<file path="src/rtl/alu_seq_pkg.sv">
// Shared opcodes, status bit positions and FSM state type for the sequential ALU.
package alu_seq_pkg;

  localparam logic [3:0] OP_NOP = 4'd0;
  localparam logic [3:0] OP_NOT = 4'd1;
  localparam logic [3:0] OP_SHL = 4'd2;
  localparam logic [3:0] OP_SHR = 4'd3;
  localparam logic [3:0] OP_INC = 4'd4;
  localparam logic [3:0] OP_DEC = 4'd5;
  localparam logic [3:0] OP_AND = 4'd6;
  localparam logic [3:0] OP_OR  = 4'd7;
  localparam logic [3:0] OP_XOR = 4'd8;
  localparam logic [3:0] OP_ADD = 4'd9;
  localparam logic [3:0] OP_SUB = 4'd10;
  localparam logic [3:0] OP_MUL = 4'd11;
  localparam logic [3:0] OP_DIV = 4'd12;
  localparam logic [3:0] OP_MOD = 4'd13;

  localparam int unsigned ST_INV  = 0;
  localparam int unsigned ST_ZERO = 1;
  localparam int unsigned ST_SIGN = 2;
  localparam int unsigned ST_CV   = 3;

  typedef enum logic [1:0] {
    IDLE,
    BUSY,
    DONE
  } state_e;

endpackage

</file>
<file path="src/rtl/alu_seq_iter.sv">
// Iterative datapath: shift-add multiply and (with ALU_SEQ_DIV_EN) restoring divide.
// One step per cycle for WIDTH cycles after start_i; done_o marks the final step.
module alu_seq_iter
  import alu_seq_pkg::*;
#(
  parameter int unsigned WIDTH = 16
) (
  input  logic             clk_i,
  input  logic             rst_ni,
  input  logic             start_i,
`ifdef ALU_SEQ_DIV_EN
  input  logic             div_i,
`endif
  input  logic [WIDTH-1:0] a_i,
  input  logic [WIDTH-1:0] b_i,
  output logic             done_o,
  output logic [WIDTH-1:0] lo_o,
  output logic [WIDTH-1:0] hi_o
);

  localparam int unsigned CNT_W = $clog2(WIDTH) + 1;

  logic [CNT_W-1:0] cnt_q, cnt_d;
  // hi/lo hold partial product/multiplier for MUL, remainder/quotient for DIV.
  logic [WIDTH-1:0] hi_q, hi_d;
  logic [WIDTH-1:0] lo_q, lo_d;
  logic [WIDTH-1:0] opd_q, opd_d;
  logic [WIDTH-1:0] step_hi, step_lo;
  logic [WIDTH:0]   mul_sum;
`ifdef ALU_SEQ_DIV_EN
  logic             div_q, div_d;
  logic [WIDTH:0]   rem_sh;
  logic             ge;
`endif

  always_comb begin
    mul_sum = {1'b0, hi_q} + (lo_q[0] ? {1'b0, opd_q} : '0);
    step_hi = mul_sum[WIDTH:1];
    step_lo = {mul_sum[0], lo_q[WIDTH-1:1]};
`ifdef ALU_SEQ_DIV_EN
    rem_sh = {hi_q, lo_q[WIDTH-1]};
    ge     = (rem_sh >= {1'b0, opd_q});
    if (div_q) begin
      // A kept remainder is always below the divisor, so WIDTH bits suffice.
      step_hi = ge ? WIDTH'(rem_sh - {1'b0, opd_q}) : rem_sh[WIDTH-1:0];
      step_lo = {lo_q[WIDTH-2:0], ge};
    end
`endif
  end

  always_comb begin
    cnt_d = cnt_q;
    hi_d  = hi_q;
    lo_d  = lo_q;
    opd_d = opd_q;
`ifdef ALU_SEQ_DIV_EN
    div_d = div_q;
`endif
    if (start_i) begin
      cnt_d = CNT_W'(WIDTH);
      hi_d  = '0;
      lo_d  = b_i;
      opd_d = a_i;
`ifdef ALU_SEQ_DIV_EN
      div_d = div_i;
      if (div_i) begin
        lo_d  = a_i;
        opd_d = b_i;
      end
`endif
    end else if (cnt_q != '0) begin
      cnt_d = cnt_q - CNT_W'(1);
      hi_d  = step_hi;
      lo_d  = step_lo;
    end
  end

  always_ff @(posedge clk_i or negedge rst_ni) begin
    if (!rst_ni) begin
      cnt_q <= '0;
      hi_q  <= '0;
      lo_q  <= '0;
      opd_q <= '0;
`ifdef ALU_SEQ_DIV_EN
      div_q <= 1'b0;
`endif
    end else begin
      cnt_q <= cnt_d;
      hi_q  <= hi_d;
      lo_q  <= lo_d;
      opd_q <= opd_d;
`ifdef ALU_SEQ_DIV_EN
      div_q <= div_d;
`endif
    end
  end

  assign done_o = (cnt_q == CNT_W'(1));
  assign lo_o   = step_lo;
  assign hi_o   = step_hi;

endmodule

</file>
<file path="src/rtl/alu_seq.sv">
// Registered, handshaked ALU with single-cycle ops and iterative MUL (DIV/MOD when
// ALU_SEQ_DIV_EN is defined). Result and status are held in DONE until out_ready.
module alu_seq
  import alu_seq_pkg::*;
#(
  parameter int unsigned WIDTH = 16
) (
  input  logic             clk,
  input  logic             reset_n,
  input  logic             in_valid,
  output logic             in_ready,
  input  logic [3:0]       sel,
  input  logic [WIDTH-1:0] a,
  input  logic [WIDTH-1:0] b,
  output logic             out_valid,
  input  logic             out_ready,
  output logic [WIDTH-1:0] y,
  output logic [3:0]       status
);

  localparam logic [WIDTH:0] One = (WIDTH+1)'(1);

  state_e           state_q, state_d;
  logic [WIDTH-1:0] y_q, y_d;
  logic [3:0]       st_q, st_d;
  logic [3:0]       op_q;
  logic             accept;
  logic             iter_op;
  logic             iter_done;
  logic [WIDTH-1:0] iter_lo, iter_hi;

  logic [WIDTH:0]   ext;
  logic [WIDTH-1:0] res;
  logic             res_cv, res_inv;
  logic [WIDTH-1:0] fin_y;
  logic             fin_cv;

  assign accept = in_valid && (state_q == IDLE);

  always_comb begin
    iter_op = (sel == OP_MUL);
`ifdef ALU_SEQ_DIV_EN
    // Divide by zero bypasses the iterator and completes in one cycle.
    if ((sel == OP_DIV || sel == OP_MOD) && b != '0) begin
      iter_op = 1'b1;
    end
`endif
  end

  alu_seq_iter #(
    .WIDTH(WIDTH)
  ) u_iter (
    .clk_i  (clk),
    .rst_ni (reset_n),
    .start_i(accept && iter_op),
`ifdef ALU_SEQ_DIV_EN
    .div_i  (sel != OP_MUL),
`endif
    .a_i    (a),
    .b_i    (b),
    .done_o (iter_done),
    .lo_o   (iter_lo),
    .hi_o   (iter_hi)
  );

  // State register
  always_ff @(posedge clk or negedge reset_n) begin
    if (!reset_n) begin
      state_q <= IDLE;
    end else begin
      state_q <= state_d;
    end
  end

  // Next state
  always_comb begin
    state_d = state_q;
    unique case (state_q)
      IDLE:    if (accept) state_d = iter_op ? BUSY : DONE;
      BUSY:    if (iter_done) state_d = DONE;
      DONE:    if (out_ready) state_d = IDLE;
      default: state_d = IDLE;
    endcase
  end

  // Outputs
  always_comb begin
    in_ready  = (state_q == IDLE);
    out_valid = (state_q == DONE);
  end

  // Single-cycle results
  always_comb begin
    ext     = '0;
    res     = '0;
    res_cv  = 1'b0;
    res_inv = 1'b0;
    case (sel)
      OP_NOP: res = '0;
      OP_NOT: res = ~a;
      OP_SHL: begin
        res    = {a[WIDTH-2:0], 1'b0};
        res_cv = a[WIDTH-1];
      end
      OP_SHR: begin
        res    = {1'b0, a[WIDTH-1:1]};
        res_cv = a[0];
      end
      OP_INC: begin
        ext    = {1'b0, a} + One;
        res    = ext[WIDTH-1:0];
        res_cv = ext[WIDTH];
      end
      OP_DEC: begin
        ext    = {1'b0, a} - One;
        res    = ext[WIDTH-1:0];
        res_cv = ext[WIDTH];
      end
      OP_AND: res = a & b;
      OP_OR:  res = a | b;
      OP_XOR: res = a ^ b;
      OP_ADD: begin
        ext    = {1'b0, a} + {1'b0, b};
        res    = ext[WIDTH-1:0];
        res_cv = ext[WIDTH];
      end
      OP_SUB: begin
        ext    = {1'b0, a} - {1'b0, b};
        res    = ext[WIDTH-1:0];
        res_cv = ext[WIDTH];
      end
`ifdef ALU_SEQ_DIV_EN
      OP_DIV: begin
        res    = '1;
        res_cv = 1'b1;
      end
      OP_MOD: begin
        res    = a;
        res_cv = 1'b1;
      end
`endif
      default: res_inv = 1'b1;
    endcase
  end

  // Final-step results from the iterator
  always_comb begin
    fin_y  = iter_lo;
    fin_cv = 1'b0;
    case (op_q)
`ifdef ALU_SEQ_DIV_EN
      OP_DIV: fin_y = iter_lo;
      OP_MOD: fin_y = iter_hi;
`endif
      default: fin_cv = (iter_hi != '0);
    endcase
  end

  always_comb begin
    y_d  = y_q;
    st_d = st_q;
    if (accept && !iter_op) begin
      y_d           = res;
      st_d[ST_INV]  = res_inv;
      st_d[ST_ZERO] = (res == '0);
      st_d[ST_SIGN] = res[WIDTH-1];
      st_d[ST_CV]   = res_cv;
    end else if (state_q == BUSY && iter_done) begin
      y_d           = fin_y;
      st_d[ST_INV]  = 1'b0;
      st_d[ST_ZERO] = (fin_y == '0);
      st_d[ST_SIGN] = fin_y[WIDTH-1];
      st_d[ST_CV]   = fin_cv;
    end
  end

  always_ff @(posedge clk or negedge reset_n) begin
    if (!reset_n) begin
      y_q  <= '0;
      st_q <= '0;
      op_q <= '0;
    end else begin
      y_q  <= y_d;
      st_q <= st_d;
      if (accept) begin
        op_q <= sel;
      end
    end
  end

  assign y      = y_q;
  assign status = st_q;

endmodule

</file>
<file path="config.mk">
export PLATFORM = ihp-sg13g2
export DESIGN_NAME = alu_seq
export DESIGN_NICKNAME = d
export VERILOG_FILES = /design/src/rtl/alu_seq_pkg.sv /design/src/rtl/alu_seq_iter.sv /design/src/rtl/alu_seq.sv
export SDC_FILE = /design/constraint.sdc
export NUM_CORES = 1
export LEC_CHECK = 0
export BUFFER_PORTS_ARGS = -buffer_cell sg13g2_buf_2
export CAP_MARGIN = 20
export CORE_ASPECT_RATIO = 0.8
export CORE_UTILIZATION = 45
export CTS_CLUSTER_SIZE = 5
export DETAILED_ROUTE_END_ITERATION = 7
export SLEW_MARGIN = 40
export SYNTH_ARGS = -nofsm -noshare
export SYNTH_HDL_FRONTEND = slang
export SYNTH_HIERARCHICAL = 1
export SYNTH_SLANG_ARGS = --single-unit
</file>
<file path="constraint.sdc">
create_clock -name clk -period 6 [get_ports clk]
set_input_delay 0 -clock clk [delete_from_list [all_inputs] [get_ports clk]]
set_output_delay 0 -clock clk [all_outputs]
set_load 0.005 [all_outputs]
</file>
==> results of run 1 <==
[kinds of logic after synthesis]
family / count (synthesis)
buf+inv: 178
flops: 74
compound gates: 301
simple gates: 623
mux: 42
xor+xnor: 57
[report_power, final]
| part | total (mW) | switching [mW] | internal (mW) |
|---|---|---|---|
| sequential | 1.02 | 0.116 | 0.901 |
| combinational | 0.838 | 0.495 | 0.343 |
| clock | 0.575 | 0.173 | 0.401 |
[area by class of cell]
| type | count | area, um2 |
|---|---|---|
| fill | 2060 | 17060 |
| multi-input combinational | 1023 | 10290 |
| sequential | 74 | 3625 |
| timing repair buffer | 204 | 1818 |
| clock buffer | 17 | 749.3 |
| inverter | 37 | 208.7 |
| clock inverter | 6 | 32.66 |
[how the worst max path moves through the flow]
stage	start	end	slack (ns)	cells after the start
2_1_floorplan	u_iter/hi_q[0]$_DFFE_PN0P_	status[3]$_DFFE_PN0P_	3.84	17
6_report	u_iter/lo_q[0]$_DFFE_PN0P_	status[3]$_DFFE_PN0P_	3.17	18
4_1_cts	u_iter/lo_q[0]$_DFFE_PN0P_	status[3]$_DFFE_PN0P_	3.21	18
3_5_place_dp	u_iter/lo_q[0]$_DFFE_PN0P_	status[3]$_DFFE_PN0P_	3.24	18
5_1_grt	u_iter/lo_q[0]$_DFFE_PN0P_	status[3]$_DFFE_PN0P_	2.95	18
3_3_place_gp	u_iter/lo_q[0]$_DFFE_PN0P_	status[3]$_DFFE_PN0P_	3.42	18
[synthesized netlist by cell type, drive strengths merged]
cell    count
inv        37
dfrbpq     74
nand3b      4
and3       19
a22oi      37
xor2       19
a21o       19
buf       141
mux4        1
a21oi     100
or2        20
or3         7
nand2b     32
nand2     143
nor3       58
a221oi     30
nor2      112
xnor2      38
and2       52
and4        9
nor2b      23
nor4       31
mux2       41
or4         8
nand3      60
o21ai     115
nand4      45
[flip-flops by register name, indices dropped and copies added (netlist names)]
signal	cells
y	15
u_iter/lo_q	16
u_iter/cnt_q	5
u_iter/hi_q	16
u_iter/opd_q	16
state_q	2
status	4
[routing by layer]
metal / part of all wire [%] / vias to the layer above / track usage, %
Metal5: 0.10 / - / 0
Metal4: 4.7 / 6 / 0.1733
Metal3: 52 / 382 / 21.15
Metal2: 43 / 4589 / 23.18
Metal1: - / 4688 / -
[timing repair]
action / CTS / global route
hold buffers: 25 / 0
endpoints found under the setup margin: 0 / 0
hold endpoints to repair: 24 / 0
[through the flow]
stage               setup slack, ns  std cells
floorplan                     3.844       1275
global placement              3.416       1313
detailed placement            3.239       1313
CTS                           3.215       1361
global route                  2.951       1361
finish                        3.171       1361
==> impl_metrics.toml, run 1 <==
[outcome]
status = "complete, but fails checks"
violations = "fanout limit"

[clocking]
cts_tree = "built"
cts_htree_levels = 4
clock_latency_ns = 0.30
root_buffer = "buf_8"
clock_sinks = 74
clk_path_buf_depth = 2
clk_pin_slew_ns = 0.03
cts_resized = 0
cts_setup_buffers = 0
numCtsBuffers = 17

[sta]
fin_skew_ns = 0.008050
worst_pin_slew_ns = 0.4664
finalCritPeriodShare_pct = 47.15
max_slew_margin_pct = 81.40
final.setup.tns_ns = 0
layout_min_cycle_time_ns = 2.829
setup_violations = 0
holdWs_ns = 0.02431
drv_fanout = 1
fmax_mhz = 353.5
rsz0062_at_grt = "false"
hold_viol_final = 0
drv_slew = 0

[floorplanning]
fp.dieH_um = 201.8
rows = 43
nWellTaps = 0
io_pins = 62
initial_core_util_pct = 46.32
core_mm2 = 0.03378
chipWidth_um = 243.5
dieArea_mm2 = 0.04913

[worst_setup_path]
worstSetupEndpointType = "register"
crit_slowest_cell = "nand4_1"
cp_top_family = "simple AND/OR/NAND/NOR gates"
r2r_cells = 18
rrSetupSlack_ns = 3.17
max_stage_delay_ns = 0.25
worstSetupStartpointType = "register"
arrival_ns = 3.00
r2r_start = "u_iter/lo_q[0]$_DFFE_PN0P_"
worstPathCellList = "buf_1, buf_1, buf_1, inv_2, o21ai_1, nand4_1, a221oi_1, nor3_2, a21oi_1, nor2_1, xnor2_1, nor4_1, nand4_1, nand2_1, nand3_1, and2_1, o21ai_1, nand3_1"
worst_path_most_repeated_cell = "buf_1"
cp.required_ns = 6.17
timing.rr.end = "status[3]$_DFFE_PN0P_"
path_max_fanout = 8
crit_buf_inv = 4
crit_type = "register to register"

[place]
dpl.hpwl_mm = 33.89
io_buffers = 61
place_congestion = 0.5506
placed_cell_area_mm2 = 0.01554

[drt]
first_pass_iters = 5
num_vias = 9665
dr_wl_metal3_mm = 21.86
drt_iter0_markers = 663
wl_mm = 42.20
wire_per_inst_um = 31.01
routed-wl-metal4_mm = 1.980
drc = 0
post_drt_via_cell_ratio = 7.101
metal2_length_mm = 18.32
antenna_left = 0

[pwr]
p_total_mw = 2.431
power_density_mw_per_mm2 = 145.3
p_leak_nw = 1141
ir_drop_uv = 2728

[hold_path]
hold_start = "a[10]"
holdPathStages = 2
hold_end = "u_iter/opd_q[10]$_DFFE_PN0P_"
worstHoldPathType = "input port to register"

[logic_synthesis]
synth_area_per_cell_um2 = 12.27
synth_comb_area_leader = "simple AND/OR/NAND/NOR gates"
syn_nets = 1315
ys_ff_latch = 74
ys.warnings.count = 4
synth_compound_area_share_pct = 19.36
yosys.area.top_type = "dfrbpq_1"
synth_area_mm2 = 0.01565
synthMuxAreaShare_pct = 5.068
synth_seq_area_share_pct = 23.17
synth.area.top_cells = "dfrbpq_1 (23%), o21ai_1 (6.7%), nand2_1 (6.6%), a21oi_1 (5.8%), nor2_1 (5.1%)"
synth-simple-area-share_pct = 36.07
syn_inst = 1275
synth-xor-area-share_pct = 5.288
ys_types = 42
synth_top_area_share_pct = 23.17

[finish]
diodes = 0
final_common_cell = "nand2_1"
final_util_pct = 49.51
drive_gt1_share_pct = 7.862
area_growth_pct = 6.900
layout_common_cells = "nand2_1 (142), buf_1 (118), o21ai_1 (115)"
finalInstanceArea_mm2 = 0.01673
final_nets = 1397

[global_route]
grt_max_degree = 17
grt-ovfl-total = 0
grt_use_total_pct = 11.12
grt_pass1_vias = 9515
grt_pass1_wl_mm = 64.32
antenna_found_initial = 0

[flow_run]
cap_violations = 0
Note: power is estimated with default switching activity, not from simulation.
==> run 2, diff against run 1 <==
==> constraint.sdc (replaced) <==
create_clock -name clk -period 2.65 [get_ports clk]
set_input_delay 0 -clock clk [delete_from_list [all_inputs] [get_ports clk]]
set_output_delay 0 -clock clk [all_outputs]
set_load 0.005 [all_outputs]
==> run 2 against run 1 <==
Effect of this change: the run still ends with fanout limit unresolved; cell area is 0.85% higher; combinational power grew 130%; total power increased by 130%; global-route usage rose by 0.15 points; setup slack got worse by 3.1 ns; hold slack lost 0.0091 ns; clock power grew 130%; core utilization rose by 0.42 points; sequential share of layout area down 0.16 points; via count up 0.81%; non-clock buffer count grew 15; critical path depth decreased by 1.
==> impl_metrics.toml, run 2 (synthesis gave the netlist of run 1 again) <==
[outcome]
status = "complete, but fails checks"
violations = "fanout limit"

[global_route]
grt_pass1_vias = 9637
grt_use_total_pct = 11.27
grt-ovfl-total = 0
grt_pass1_wl_mm = 65.17
antenna_found_initial = 0
grt_max_degree = 17

[pwr]
power_density_mw_per_mm2 = 329.9
ir_drop_uv = 13590
p_leak_nw = 1131

[finish]
layout_common_cells = "nand2_1 (142), buf_1 (125), o21ai_1 (115)"
area_growth_pct = 7.804
final_nets = 1412
diodes = 0
seqCellArea_mm2 = 0.003629
multi_input_comb_area_mm2 = 0.01032
nFillCells = 2073
final_util_pct = 49.93
drive_gt1_share_pct = 8.939
top_regs = "u_iter/hi_q (16), u_iter/lo_q (16), u_iter/opd_q (16)"
final_common_cell = "nand2_1"
finalInstanceArea_mm2 = 0.01687

[place]
dpl.hpwl_mm = 34.45
io_buffers = 61
place_congestion = 0.5376
placed_cell_area_mm2 = 0.01565

[sta]
max_slew_margin_pct = 75.55
layout_min_cycle_time_ns = 2.568
worst_pin_slew_ns = 0.6131
fin_skew_ns = 0.005765
setup_violations = 0
hold_viol_final = 0
finalCritPeriodShare_pct = 96.90
fmax_mhz = 389.4
drv_slew = 0
drv_fanout = 1

[worst_setup_path]
arrival_ns = 2.74
crit_type = "register to register"
worstPathCellList = "xor2_1, a22oi_1, o21ai_1, nand4_1, buf_2, a221oi_1, nor3_2, a21oi_1, nor2_1, xnor2_1, nor4_1, nand4_1, nand2_1, nand3_1, and2_1, o21ai_1, nand3_1"
cp.required_ns = 2.82
max_stage_delay_ns = 0.24
path_max_fanout = 5
crit_slowest_cell = "dfrbpq_1"
worstSetupEndpointType = "register"
worstSetupStartpointType = "register"

[floorplanning]
io_pins = 62
nWellTaps = 0
core_mm2 = 0.03378
initial_core_util_pct = 46.32
chipWidth_um = 243.5
rows = 43
dieArea_mm2 = 0.04913
fp.dieH_um = 201.8

[hold_path]
worstHoldPathType = "input port to register"

[clocking]
clk_path_buf_depth = 2
cts_tree = "built"
clock_sinks = 74
clk_pin_slew_ns = 0.03
numCtsBuffers = 17
cts_htree_levels = 4
clock_latency_ns = 0.29
root_buffer = "buf_8"

[drt]
wl_mm = 42.76
dr_wl_metal3_mm = 21.98
wire_per_inst_um = 31.08
first_pass_iters = 5
metal2_length_mm = 18.78
antenna_left = 0
drc = 0
drt_iter0_markers = 589
routed-wl-metal4_mm = 1.949
post_drt_via_cell_ratio = 7.081
num_vias = 9743

[flow_run]
cap_violations = 0
-- run 2: area by class of cell --
type / instances / area share, %
Multi-Input combinational cell: 1023 / 61.17
Clock buffer: 17 / 4.442
Sequential cell: 74 / 21.51
Clock inverter: 6 / 0.1936
Inverter: 37 / 1.237
Timing Repair Buffer: 219 / 11.44
-- run 2: routing by layer --
layer,vias up,GRT usage (%),part of all wire [%]
Metal1,4748,-,-
Metal2,4623,23.41,44
Metal3,366,21.46,51
Metal4,6,0.2167,4.6
Metal5,-,0,0.11
-- run 2: what timing repair did --
| item | CTS | global route |
|---|---|---|
| resized for setup | 0 | 9 |
| setup buffers | 0 | 5 |
| endpoints found under the setup margin | 0 | 1 |
| hold buffers | 22 | 0 |
| endpoints found under the hold margin | 26 | 0 |
-- run 2: final timing paths --
kind	from	to	slack, ns	cells after the start
max	u_iter/hi_q[8]$_DFFE_PN0P_	status[3]$_DFFE_PN0P_	0.08	17
min	a[10]	u_iter/opd_q[10]$_DFFE_PN0P_	0.02	2
max reg2reg	u_iter/hi_q[8]$_DFFE_PN0P_	status[3]$_DFFE_PN0P_	0.08	17
min reg2reg	status[0]$_DFFE_PN0P_	status[0]$_DFFE_PN0P_	0.31	2
max in group asynchronous	reset_n	u_iter/lo_q[10]$_DFFE_PN0P_	1.53	5
min in group asynchronous	reset_n	u_iter/hi_q[9]$_DFFE_PN0P_	0.32	2
-- run 2: through the flow --
step,TNS [ns],hold WS [ns],worst slack (ns),total power [mW],std cells
floorplan,0,0.09701,0.4940,3.648,1275
global placement,0,0.1906,0.2461,4.142,1326
detailed placement,0,0.1938,0.08359,4.172,1326
CTS,0,0.003727,0.05738,5.506,1371
global route,-0.02801,0.008292,-0.02801,5.828,1376
finish,0,0.01523,0.08221,5.565,1376
-- run 2: where the power goes --
group,total (mW),internal [mW],switching [mW]
Combinational,1.95,0.795,1.15
Sequential,2.32,2.04,0.277
Clock,1.30,0.909,0.389
-- run 2: worst max-delay path, delay by kind of cell (launching register included) --
kind | cells | cell delay (ns)
AO/OA/AOI/OAI | 5 | 0.69
XOR/XNOR | 2 | 0.29
buffers and inverters | 1 | 0.12
flip-flops | 1 | 0.24
AND/OR/NAND/NOR | 9 | 1.10
==> run 3, diff against run 2 <==
--- a/config.mk
+++ b/config.mk
@@ -7,7 +7,6 @@
 export LEC_CHECK = 0
 export BUFFER_PORTS_ARGS = -buffer_cell sg13g2_buf_2
 export CAP_MARGIN = 20
-export CORE_ASPECT_RATIO = 0.8
 export CORE_UTILIZATION = 45
 export CTS_CLUSTER_SIZE = 5
 export DETAILED_ROUTE_END_ITERATION = 7
==> run 3 against run 2 <==
Effect of this change: the run still ends with fanout limit unresolved; final cell count is 0.87% higher; setup slack improved by 0.15 ns; clock power is essentially flat; hold slack improved by 0.052 ns; non-clock buffer count up 12; register-to-register slack gained 0.15 ns; total power down 1.2%; via count down 0.10%; count of clock-buffer cells in the layout stayed put; global-route usage shrank 0.30 points; maximum frequency increased by 6.0%; highest routed layer unchanged.
==> impl_metrics.toml, run 3 (synthesis gave the netlist of run 1 again) <==
[place]
dp.cells = 1332
place_congestion = 0.5258
dpl.hpwl_mm = 33.48
place_ws_ns = 0.1417
placed_cell_area_mm2 = 0.01569
io_buffers = 61

[sta]
holdWs_ns = 0.06680
finalCritPeriodShare_pct = 91.42
layout_min_cycle_time_ns = 2.423
hold_viol_final = 0
fmax_mhz = 412.8
drv_slew = 0
max_slew_margin_pct = 78.69
fin_skew_ns = 0.009579
final.setup.tns_ns = 0
worst_pin_slew_ns = 0.5344
setup_violations = 0
drv_fanout = 1
setup_ws_ns = 0.2273

[finish]
drive_gt1_share_pct = 8.573
diodes = 0
final_nets = 1424
final_cell_count_no_fill = 1388
final_common_cell = "nand2_1"
finalInstanceArea_mm2 = 0.01695
top_regs = "u_iter/hi_q (16), u_iter/lo_q (16), u_iter/opd_q (16)"
multi_input_comb_area_mm2 = 0.01030
seqCellArea_mm2 = 0.003627
layout_common_cells = "nand2_1 (142), buf_1 (136), o21ai_1 (115)"
final_util_pct = 50.29
nFillCells = 2087
area_growth_pct = 8.325

[worst_setup_path]
worstSetupStartpointType = "register"
path_max_fanout = 8
r2r_cells = 19
crit_type = "register to register"
arrival_ns = 2.60
worstSetupEndpointType = "register"
cp.required_ns = 2.82

[global_route]
grt_pass1_vias = 9290
grt_pass1_wl_mm = 62.51
antenna_found_initial = 0
grt-ovfl-total = 0
grt_use_total_pct = 10.96
grt_max_degree = 17

[floorplanning]
core_mm2 = 0.03370
initial_core_util_pct = 46.43
nWellTaps = 0
chipWidth_um = 221.5
rows = 48
io_pins = 62
fp.dieH_um = 221.5
dieArea_mm2 = 0.04905

[pwr]
p_total_mw = 5.497
power_density_mw_per_mm2 = 324.3
p_leak_nw = 1119
ir_drop_uv = 6964

[drt]
metal2_length_mm = 19.14
first_pass_iters = 5
post_drt_via_cell_ratio = 7.012
num_vias = 9733
antenna_left = 0
drt_iter0_markers = 685
routed-wl-metal4_mm = 2.287
wire_per_inst_um = 29.87
wl_mm = 41.46
drc = 0
dr_wl_metal3_mm = 19.85

[clocking]
cts_htree_levels = 4
clk_path_buf_depth = 2
clk_pin_slew_ns = 0.03
root_buffer = "buf_8"
numCtsBuffers = 17
clock_sinks = 74
cts_tree = "built"
clock_latency_ns = 0.30

[hold_path]
holdPathStages = 4
worstHoldPathType = "input port to register"

[flow_run]
cap_violations = 0

[outcome]
violations = "fanout limit"
status = "complete, but fails checks"
run 3: cell count changes in the layout (fill, tap and decap cells not counted):
cell / change
nor4_2: -1
buf_4: -1
buf_1: +11
dfrbpq_1: +1
dfrbpq_2: -1
nor2b_1: +1
dlygate4sd3_1: +2
nor2b_2: -1
nor4_1: +1
run 3: final timing paths:
check                                                 from                     endpoint  slack, ns
worst max-delay path            u_iter/hi_q[8]$_DFFE_PN0P_        status[3]$_DFFE_PN0P_       0.23
worst min-delay path                                 b[11]  u_iter/lo_q[11]$_DFFE_PN0P_       0.07
worst max register to register  u_iter/hi_q[8]$_DFFE_PN0P_        status[3]$_DFFE_PN0P_       0.23
worst min register to register            y[0]$_DFFE_PN0P_             y[0]$_DFFE_PN0P_       0.29
max in group asynchronous                          reset_n  u_iter/lo_q[10]$_DFFE_PN0P_       1.64
min in group asynchronous                          reset_n   u_iter/hi_q[8]$_DFFE_PN0P_       0.34
run 3: metal layers:
layer / GRT usage (%) / vias to the layer above / part of all wire, %
Metal1: - / 4754 / -
Metal2: 25.02 / 4592 / 46
Metal3: 18.85 / 379 / 48
Metal4: 0.4388 / 8 / 5.5
Metal5: 0.1148 / - / 0.44
run 3: final cells by class:
| type | instances | area share, % |
|---|---|---|
| clock buffer | 17 | 4.421 |
| clock inverter | 6 | 0.1927 |
| timing repair buffer | 231 | 11.97 |
| multi-input combinational | 1023 | 60.79 |
| inverter | 37 | 1.231 |
| sequential | 74 | 21.40 |
run 3: what timing repair did:
item                       in CTS  in global routing
hold endpoints to repair       23                  0
hold buffers                   24                  0
gates resized for setup         0                  4
setup buffers                   0                  9
setup endpoints to repair       0                  1
run 3: critical path: stages (launching register included):
cell and delay, ns:
dfrbpq_1 0.28, xor2_1 0.17, buf_1 0.12, nand4_1 0.12
nand3_1 0.08, buf_4 0.11, a21oi_1 0.06, o21ai_1 0.16
buf_1 0.11, a21oi_1 0.07, nor2_1 0.12, nor2_1 0.08
xor2_1 0.12, nor4_1 0.13, nand4_1 0.15, nand2_1 0.07
nand3_1 0.12, and2_1 0.11, o21ai_1 0.04, nand3_1 0.08
run 3: where the power goes:
part | switching, mW | internal [mW] | total, mW
Clock | 0.383 | 0.909 | 1.29
Sequential | 0.251 | 2.04 | 2.29
Combinational | 1.10 | 0.807 | 1.91
Total | 1.74 | 3.76 | 5.50
